File: src/rtl/tlul_pkg.sv
// tlul_pkg: TL-UL opcode constants and A-to-D expected response mapping.
package tlul_pkg;
  localparam logic [2:0] A_PUT_FULL        = 3'd0;
  localparam logic [2:0] A_PUT_PARTIAL     = 3'd1;
  localparam logic [2:0] A_GET             = 3'd4;
  localparam logic [2:0] D_ACCESS_ACK      = 3'd0;
  localparam logic [2:0] D_ACCESS_ACK_DATA = 3'd1;

  typedef struct packed {
    logic       legal;
    logic [2:0] d_op;
  } exp_t;

  function automatic exp_t tl_expected(input logic [2:0] a_op);
    exp_t e;
    e.legal = (a_op == A_GET) || (a_op == A_PUT_FULL) || (a_op == A_PUT_PARTIAL);
    e.d_op  = (a_op == A_GET) ? D_ACCESS_ACK_DATA : D_ACCESS_ACK;
    return e;
  endfunction
endpackage

File: src/rtl/tlul_mon_fifo.sv
// tlul_mon_fifo: per-channel in-order tracker of expected responses.
// Callers never push when full without a pop, nor pop when empty.
module tlul_mon_fifo #(
  parameter int DEPTH = 4,
  parameter int W     = 3,
  parameter int CW    = $clog2(DEPTH) + 1
) (
  input  logic          clk,
  input  logic          reset,
  input  logic          i_push,
  input  logic          i_pop,
  input  logic [W-1:0]  i_data,
  output logic [W-1:0]  o_data,
  output logic          o_full,
  output logic          o_empty,
  output logic [CW-1:0] o_count
);
  localparam int AW = $clog2(DEPTH);

  logic [W-1:0]  r_mem [DEPTH];
  logic [AW-1:0] r_wr;
  logic [AW-1:0] r_rd;
  logic [CW-1:0] r_count;

  always_ff @(posedge clk or negedge reset) begin
    if (!reset) begin
      r_wr    <= '0;
      r_rd    <= '0;
      r_count <= '0;
    end else begin
      if (i_push) r_wr <= r_wr + 1'b1;
      if (i_pop) r_rd <= r_rd + 1'b1;
      r_count <= r_count + CW'(i_push) - CW'(i_pop);
    end
  end

  always_ff @(posedge clk) begin
    if (i_push) r_mem[r_wr] <= i_data;
  end

  assign o_data  = r_mem[r_rd];
  assign o_full  = r_count == CW'(DEPTH);
  assign o_empty = r_count == '0;
  assign o_count = r_count;
endmodule

File: src/rtl/tlul_txn_monitor.sv
// tlul_txn_monitor: per-channel TL-UL A/D protocol checker with statistics.
// Define TLUL_MON_LATENCY_EN to stamp requests and track max latency.
module tlul_txn_monitor
  import tlul_pkg::*;
#(
  parameter int N_CH         = 3,
  parameter int DEPTH        = 4,
  parameter int TIMEOUT      = 1024,
  parameter int OPCODE_WIDTH = 3
) (
  input  logic                                   clk,
  input  logic                                   reset,
  input  logic [N_CH-1:0]                        a_valid,
  input  logic [N_CH-1:0]                        a_ready,
  input  logic [N_CH*OPCODE_WIDTH-1:0]           a_opcode,
  input  logic [N_CH-1:0]                        d_valid,
  input  logic [N_CH-1:0]                        d_ready,
  input  logic [N_CH*OPCODE_WIDTH-1:0]           d_opcode,
  input  logic                                   clear,
  output logic [N_CH-1:0]                        err_overflow,
  output logic [N_CH-1:0]                        err_underflow,
  output logic [N_CH-1:0]                        err_opcode,
  output logic [N_CH-1:0]                        err_timeout,
  output logic                                   any_err,
  output logic [N_CH*($clog2(DEPTH)+1)-1:0]      outstanding,
  output logic [N_CH*32-1:0]                     txn_count,
  output logic [N_CH*16-1:0]                     lat_max
);
  localparam int CW = $clog2(DEPTH) + 1;
  localparam int OW = OPCODE_WIDTH;
`ifdef TLUL_MON_LATENCY_EN
  localparam int FW = OW + 16;
  logic [15:0] r_now;
  always_ff @(posedge clk or negedge reset) begin
    if (!reset) r_now <= '0;
    else r_now <= r_now + 16'd1;
  end
`else
  localparam int FW = OW;
`endif

  for (genvar c = 0; c < N_CH; c++) begin : g_ch
    logic          w_a_fire, w_d_fire, w_push, w_pop, w_full, w_empty, w_legal;
    logic          w_ev_ovf, w_ev_udf, w_ev_opc, w_ev_to;
    logic [OW-1:0] w_a_op, w_d_op;
    logic [FW-1:0] w_din, w_dout;
    exp_t          w_e;
    logic          r_ovf, r_udf, r_opc, r_to_flag;
    logic [31:0]   r_txn;

    assign w_a_op   = a_opcode[c*OW +: OW];
    assign w_d_op   = d_opcode[c*OW +: OW];
    assign w_a_fire = a_valid[c] && a_ready[c];
    assign w_d_fire = d_valid[c] && d_ready[c];
    assign w_e      = tl_expected(w_a_op[2:0]);
    assign w_legal  = w_e.legal && (w_a_op == OW'(w_a_op[2:0]));
    assign w_pop    = w_d_fire && !w_empty;
    // A full tracker still accepts a push when the head leaves in the same cycle
    assign w_push   = w_a_fire && w_legal && (!w_full || w_pop);
    assign w_ev_ovf = w_a_fire && w_legal && w_full && !w_d_fire;
    assign w_ev_udf = w_d_fire && w_empty;
    assign w_ev_opc = (w_a_fire && !w_legal) || (w_pop && (w_d_op != w_dout[OW-1:0]));
`ifdef TLUL_MON_LATENCY_EN
    logic [15:0] w_lat, r_lat;
    assign w_din = {r_now, OW'(w_e.d_op)};
    assign w_lat = r_now - w_dout[FW-1 -: 16];
    always_ff @(posedge clk or negedge reset) begin
      if (!reset) r_lat <= '0;
      else r_lat <= clear ? '0 : (w_pop && w_lat > r_lat) ? w_lat : r_lat;
    end
    assign lat_max[c*16 +: 16] = r_lat;
`else
    assign w_din = OW'(w_e.d_op);
    assign lat_max[c*16 +: 16] = '0;
`endif

    tlul_mon_fifo #(.DEPTH(DEPTH), .W(FW), .CW(CW)) u_fifo (
      .clk     (clk),
      .reset   (reset),
      .i_push  (w_push),
      .i_pop   (w_pop),
      .i_data  (w_din),
      .o_data  (w_dout),
      .o_full  (w_full),
      .o_empty (w_empty),
      .o_count (outstanding[c*CW +: CW])
    );

    if (TIMEOUT > 0) begin : g_to
      localparam int TW = $clog2(TIMEOUT + 1);
      logic [TW-1:0] r_to;
      logic          w_inc;
      assign w_inc   = !w_empty && !w_d_fire && (r_to != TW'(TIMEOUT));
      // Flag fires only on the edge the counter reaches TIMEOUT, so a later clear sticks
      assign w_ev_to = w_inc && (r_to == TW'(TIMEOUT - 1));
      always_ff @(posedge clk or negedge reset) begin
        if (!reset) r_to <= '0;
        else r_to <= (w_empty || w_d_fire) ? '0 : w_inc ? r_to + 1'b1 : r_to;
      end
    end else begin : g_no_to
      assign w_ev_to = 1'b0;
    end

    always_ff @(posedge clk or negedge reset) begin
      if (!reset) begin
        r_ovf     <= 1'b0;
        r_udf     <= 1'b0;
        r_opc     <= 1'b0;
        r_to_flag <= 1'b0;
        r_txn     <= '0;
      end else begin
        r_ovf     <= (r_ovf && !clear) || w_ev_ovf;
        r_udf     <= (r_udf && !clear) || w_ev_udf;
        r_opc     <= (r_opc && !clear) || w_ev_opc;
        r_to_flag <= (r_to_flag && !clear) || w_ev_to;
        r_txn     <= clear ? '0 : r_txn + 32'(w_pop);
      end
    end

    assign err_overflow[c]       = r_ovf;
    assign err_underflow[c]      = r_udf;
    assign err_opcode[c]         = r_opc;
    assign err_timeout[c]        = r_to_flag;
    assign txn_count[c*32 +: 32] = r_txn;
  end

  assign any_err = |{err_overflow, err_underflow, err_opcode, err_timeout};
endmodule

File: config.mk
export PLATFORM = ihp-sg13g2
export DESIGN_NAME = tlul_txn_monitor
export DESIGN_NICKNAME = d
export VERILOG_FILES = /design/src/rtl/tlul_pkg.sv /design/src/rtl/tlul_mon_fifo.sv /design/src/rtl/tlul_txn_monitor.sv
export SDC_FILE = /design/constraint.sdc
export NUM_CORES = 1
export LEC_CHECK = 0
export ABC_AREA = 1
export BUFFER_PORTS_ARGS = -buffer_cell sg13g2_buf_2
export CORE_UTILIZATION = 25
export CTS_BUF_LIST = sg13g2_buf_2 sg13g2_buf_4 sg13g2_buf_8
export DETAILED_ROUTE_END_ITERATION = 10
export SLEW_MARGIN = 25
export SYNTH_ARGS = -nofsm -noshare
export SYNTH_HDL_FRONTEND = slang
export SYNTH_SLANG_ARGS = --single-unit
File: constraint.sdc
create_clock -name clk -period 3.25 [get_ports clk]
set_clock_uncertainty 0.15 [all_clocks]
set_input_delay 0.8125 -clock clk [delete_from_list [all_inputs] [get_ports clk]]
set_output_delay 0.8125 -clock clk [all_outputs]
set_load 0.01 [all_outputs]
* Yosys cells after proc, flatten, opt, wreduce, memory -nomap -nowiden *
Memories as Yosys holds them, arrays and structs flattened.
Cells that the tools add are included.

storage, ports and cells
  memories = 3
  bits in registers = 162
  memory bits (writable) = 12

cells by class
  reductions and logical operators = 101
  multiplexer cells = 18
  equal/unequal tests = 18
  $add $sub $neg = 18

memories
  memory                depth  bits a word  read ports  clocked after memory_dff  write ports  line                 source
  g_ch[0].u_fifo.r_mem  4      1            1           0                         1            tlul_mon_fifo.sv:20  logic [W-1:0] r_mem [DEPTH];
  g_ch[1].u_fifo.r_mem  4      1            1           0                         1            tlul_mon_fifo.sv:20
  g_ch[2].u_fifo.r_mem  4      1            1           0                         1            tlul_mon_fifo.sv:20

operator list
  operator                                         number
  adder 32 x 1 -> 32 bit                           3
  2-to-1 mux 32 bit                                3
  2-to-1 mux 11 bit                                6
  logical AND 1 bit                                51
  adder 11 x 1 -> 11 bit, second input constant    3
  == test 11 x 10 -> 1 bit, second input constant  3
  inequality test 11 bit, second input constant    3
  logical OR 1 bit                                 27
  == test 3 bit, second input constant             6
  zero test 3 bit                                  6
  zero test 1 bit                                  13
  adder 2 x 1 -> 2 bit, second input constant      6
  OR reduction 12 bit                              1
  adder 3 x 1 -> 3 bit                             3
  == test 3 x 1 -> 1 bit, second input constant    3
  2-to-1 mux 1 bit                                 9
  inequality test 3 bit                            3
  subtractor 3 x 1 -> 3 bit                        3
  nonzero test 2 bit                               3

* Longest topological paths before layout *
  depth after elaboration = 7
  depth in mapped cells = 21
  mapped depth without buffers = 21

* Cells and area by module *
Synthesis repeated with hierarchy kept, for this count alone.

second synthesis, totals
  cells, all modules = 1,124
  area, all modules = 17,370.7 um2

by module, submodules not included
  module            instances  area each (um2)  seq. area each (um2)  cells an instance
  tlul_txn_monitor  1          12,483.1         6,907.4               833
  tlul_mon_fifo     3          1,629.2          930.8                 97

* Worst setup path before layout *
No wires, ideal clock.

  path kind = input to register
  start point = in d_ready[2]
  end point = reg g_ch[2].r_txn[31]
  data required time = 2,981 ps
  data arrival time = 2,920 ps
  cell stages on the path = 17
  library setup time = 119 ps
  path slack = 61 ps
  cells stage by stage = nand2_2 inv_2 nand4_1 nor3_2 nand4_1 nor3_2 nand4_1 nor3_2 nand4_1 nor3_2 nand3_1 nor3_2 nand3_1 nor3_2 nand2_2 nand2b_2 nor2b_2

on the way
  word-level cells in the longest chain between the ends = 4

RTL lines
  item                    line                     source
  from (decl)             tlul_txn_monitor.sv:17   input logic [N_CH-1:0] d_ready,
  logical AND 1 bit       tlul_txn_monitor.sv:54   assign w_d_fire = d_valid[c] && d_ready[c];
  logical AND 1 bit       tlul_txn_monitor.sv:57   assign w_pop = w_d_fire && !w_empty;
  adder 32 x 1 -> 32 bit  tlul_txn_monitor.sv:116  r_txn <= clear ? '0 : r_txn + 32'(w_pop);
  2-to-1 mux 32 bit       tlul_txn_monitor.sv:116
  to (signal assigned)    tlul_txn_monitor.sv:116
  to (decl)               tlul_txn_monitor.sv:49   logic [31:0] r_txn;

Every way passes these cells.
A chain may end at the register's enable or synchronous reset.

* Worst setup path after layout *
  start point = in d_ready[0]
  end point = reg g_ch[0].r_txn[31]

on the way
  word-level cells in the longest chain between the ends = 4

RTL lines
  item                    line
  logical AND 1 bit       tlul_txn_monitor.sv:54
  logical AND 1 bit       tlul_txn_monitor.sv:57
  adder 32 x 1 -> 32 bit  tlul_txn_monitor.sv:116
  2-to-1 mux 32 bit       tlul_txn_monitor.sv:116
  to (signal assigned)    tlul_txn_monitor.sv:116
  to (decl)               tlul_txn_monitor.sv:49

Every way passes these cells.

==> flow_metrics.env <==
export IMPL_grt_max_degree=17
export IMPL_ctsResizeCount=0
export IMPL_synth_seq_cells=174
export IMPL_hold_violations=0
export IMPL_worst_endpoint_required_ps=3290
export IMPL_setup_viol=0
export IMPL_finalNetCount=1288
export IMPL_maxSlewHeadroom=0.8879
export IMPL_finalWirelength_um=31820
export IMPL_dr_wl_metal4_um=347
export IMPL_drive_gt1_frac=0.1957
export IMPL_drc=0
export IMPL_critPathSlowestCell="nand4_1"
export IMPL_port_buffers=150
export IMPL_final_area_sq_um=18250
export IMPL_ys_warnings_count=1
export IMPL_power_density_nw_per_um2=316.8
export IMPL_ant_nets=0
export IMPL_p_leak_nw=2643
export IMPL_worst_pin_slew_ps=281.0
export IMPL_place_ws_ps=-141.5
export IMPL_seq_area_frac_synth=0.5622
export IMPL_cp_cell_sequence="buf_2 > nand2_2 > inv_2 > nand4_1 > nor3_2 > nand4_1 > nor3_2 > nand4_1 > nor3_2 > nand4_1 > nor3_2 > nand3_1 > nor3_2 > nand3_1 > nor3_2 > nand2_2 > nand2b_2 > nor2b_2"
export IMPL_hold_path_class="reg -> reg"
export IMPL_crit_buf_inv=2
export IMPL_diodes=0
export IMPL_clk_path_buf_depth=3
export IMPL_io_pins=199
export IMPL_die_w_um=281.3
export IMPL_metal2_length_um=17640
export IMPL_cts_max_level=5
export IMPL_synth_mux_area_fraction=0
export IMPL_dieArea_sq_um=79120
export IMPL_cts_buffers=49
export IMPL_crit_top_cell="nor3_2"
export IMPL_finalCritPeriodShare=0.9426
export IMPL_cts_setup_buffers=0
export IMPL_final_util=0.3070
export IMPL_path_clk_slew_ps=30
export IMPL_status="finished, violations left"
export IMPL_vdd_ir_drop_max_mv=5.456
export IMPL_grtUsageTotal=0.05261
export IMPL_grt_overflow=0
export IMPL_maxCapViolCount=0
export IMPL_place_area_sq_um=16960
export IMPL_synth_comb_area_leader="simple AND/OR/NAND/NOR gates"
export IMPL_synth_xor_area_share=0.02585
export IMPL_drt_vias_per_instance=5.370
export IMPL_synth_cell_types=30
export IMPL_grt_pass1_vias=7026
export IMPL_core_area_sq_um=59450
export IMPL_drv_fanout=1
export IMPL_fp_row_count=64
export IMPL_finalMaxSlewViolations=0
export IMPL_yosys_area_share_simple=0.2842
export IMPL_cts_hold_buffers=0
export IMPL_die_h_um=281.3
export IMPL_critical_path_max_stage_delay_ps=240
export IMPL_avgSynthCellArea_sq_um=15.33
export IMPL_cp_max_fo=4
export IMPL_drtIter0Drc=272
export IMPL_cp_arrival_ps=3100
export IMPL_setup_ws_ps=186.7
export IMPL_final_fill_count=4005
export IMPL_via_count=6804
export IMPL_endpoint_kind="flip-flop"
export IMPL_tap_cells=0
export IMPL_antenna_found_initial=0
export IMPL_clkLatencyLatePin_ps=310
export IMPL_cp_start_kind="primary input"
export IMPL_cts_tree="done"
export IMPL_dp_final_hpwl_um=25220
export IMPL_cp_top_family="simple AND/OR/NAND/NOR gates"
export IMPL_max_freq_ghz=0.3264
export IMPL_cts_sinks=174
export IMPL_synth_area_sq_um=15160
export IMPL_syn2layout_area_growth_pct=20.37
export IMPL_route_metal3_wl_um=13840
export IMPL_clock_root_buffer="buf_8"
export IMPL_violations="max-fanout violations"
export IMPL_grt_pass1_wl_um=48890
export IMPL_first_pass_iters=4
export IMPL_ys_flop_type="dfrbpq_1"
export IMPL_period_minus_slack_ps=3063
export IMPL_syn_inst=989
export IMPL_path_class="in -> reg"
export IMPL_synth_compound_area_frac=0.03613
export IMPL_initial_core_util=0.2550
export IMPL_wl_per_cell_um=25.12
export IMPL_gp_congestion=0.5404
==> metal layers <==
metal	part of all wire	GRT usage	up-vias
Metal1	-	-	3722
Metal4	0.011	0	0
Metal5	0	0	-
Metal3	0.43	0.08573	66
Metal2	0.55	0.1289	3016
==> power breakdown <==
part | switching (mW) | internal (mW)
sequential | 0.139 | 3.27
combinational | 0.338 | 0.253
clock | 0.665 | 1.12
total | 1.14 | 4.64
==> worst paths after layout <==
kind	slack, ps	to	cells after the start	from
min	120	g_ch[0].g_to.r_to[0]	1	g_ch[0].g_to.r_to[0]
min in group asynchronous	640	g_ch[0].r_txn[18]	1	reset
max	190	g_ch[0].r_txn[31]	18	d_ready[0]
max in group asynchronous	1600	g_ch[1].r_txn[9]	4	reset
min reg2reg	120	g_ch[0].g_to.r_to[0]	1	g_ch[0].g_to.r_to[0]
max reg2reg	460	g_ch[0].r_txn[31]	17	g_ch[0].u_fifo.o_count[1]
==> sequential cells by signal, indices dropped and copies added, names as in the netlist <==
signal / cells
g_ch.r_opc: 3
g_ch.u_fifo.o_count: 9
g_ch.u_fifo.r_rd: 6
g_ch.r_ovf: 3
g_ch.r_to_flag: 3
g_ch.r_udf: 3
g_ch.r_txn: 96
g_ch.u_fifo.r_mem: 12
g_ch.g_to.r_to: 33
g_ch.u_fifo.r_wr: 6
==> layout by cell type, fill, tap and decap left out <==
| cell | count |
|---|---|
| a21o_1 | 5 |
| a21oi_1 | 17 |
| a22oi_1 | 2 |
| and2_1 | 1 |
| and3_1 | 1 |
| buf_1 | 75 |
| buf_2 | 155 |
| buf_4 | 2 |
| buf_8 | 49 |
| dfrbpq_1 | 174 |
| inv_1 | 164 |
| inv_2 | 2 |
| nand2_1 | 112 |
| nand2_2 | 10 |
| nand2b_1 | 4 |
| nand2b_2 | 2 |
| nand3_1 | 23 |
| nand3b_1 | 1 |
| nand4_1 | 17 |
| nor2_1 | 155 |
| nor2_2 | 3 |
| nor2b_1 | 16 |
| nor2b_2 | 7 |
| nor3_1 | 120 |
| nor3_2 | 17 |
| nor4_1 | 8 |
| nor4_2 | 1 |
| o21ai_1 | 34 |
| or2_1 | 3 |
| tiehi | 12 |
| tielo | 48 |
| xnor2_1 | 23 |
| xor2_1 | 4 |
==> Yosys cell counts, types with 2 or more instances <==
master    number  share of area
dfrbpq_1     174           0.56
nor2b_1       16         0.0096
a21o_1         5         0.0042
nand3_1       23          0.014
nor2b_2        7         0.0059
nand2_2       10         0.0072
o21ai_1       34          0.020
or2_1          3         0.0018
a22oi_1        2         0.0014
nor2_2         3         0.0022
inv_2          2        0.00096
nor2_1       155          0.074
nand4_1       17          0.012
nor3_2        17          0.018
inv_1        150          0.054
xor2_1         4         0.0038
nand2b_1       4         0.0024
a21oi_1       17          0.010
nand2_1      112          0.054
nor4_1         8         0.0057
nand2b_2       2         0.0019
xnor2_1       23          0.022
nor3_1       120          0.072
buf_1         75          0.036
==> final cells by class <==
cell class	instances	area, sq um	share of cell area
clock buffer	49	1156	0.06333
tie	60	435.5	0.02386
timing repair buffer	232	1980	0.1085
clock inverter	14	76.20	0.004175
sequential	174	8524	0.4670
inverter	152	831.0	0.04553
multi-input combinational	586	5249	0.2876
==> worst reg2reg max path, stage by stage, from the launching register on <==
cell      delay [ps]
dfrbpq_1         240
nor2_1            90
nand2_2           70
nand4_1          180
nor3_2           120
nand4_1          150
nor3_2           110
nand4_1          210
nor3_2           170
nand4_1          240
nor3_2           130
nand3_1          160
nor3_2           110
nand3_1          170
nor3_2           170
nand2_2           90
nand2b_2          40
nor2b_2           90
==> stage by stage <==
stage	TNS, ps	hold slack (ps)	power (mW)	cells
after floorplan	0	93.68	3.812	1047
after global placement	-79.92	109.1	4.013	1196
after detailed placement	-822.8	113.3	4.032	1196
after CTS	0	121.4	5.840	1259
after global routing	-13.20	129.4	6.036	1267
final	0	119.9	5.782	1267
==> cells by family after synthesis <==
family	after synthesis
XOR/XNOR	27
buffers and inverters	227
AND/OR/NAND/NOR	501
other	2
AO/OA/AOI/OAI	58
flip-flops	174
No activity file was read; power rests on OpenSTA's default activity.
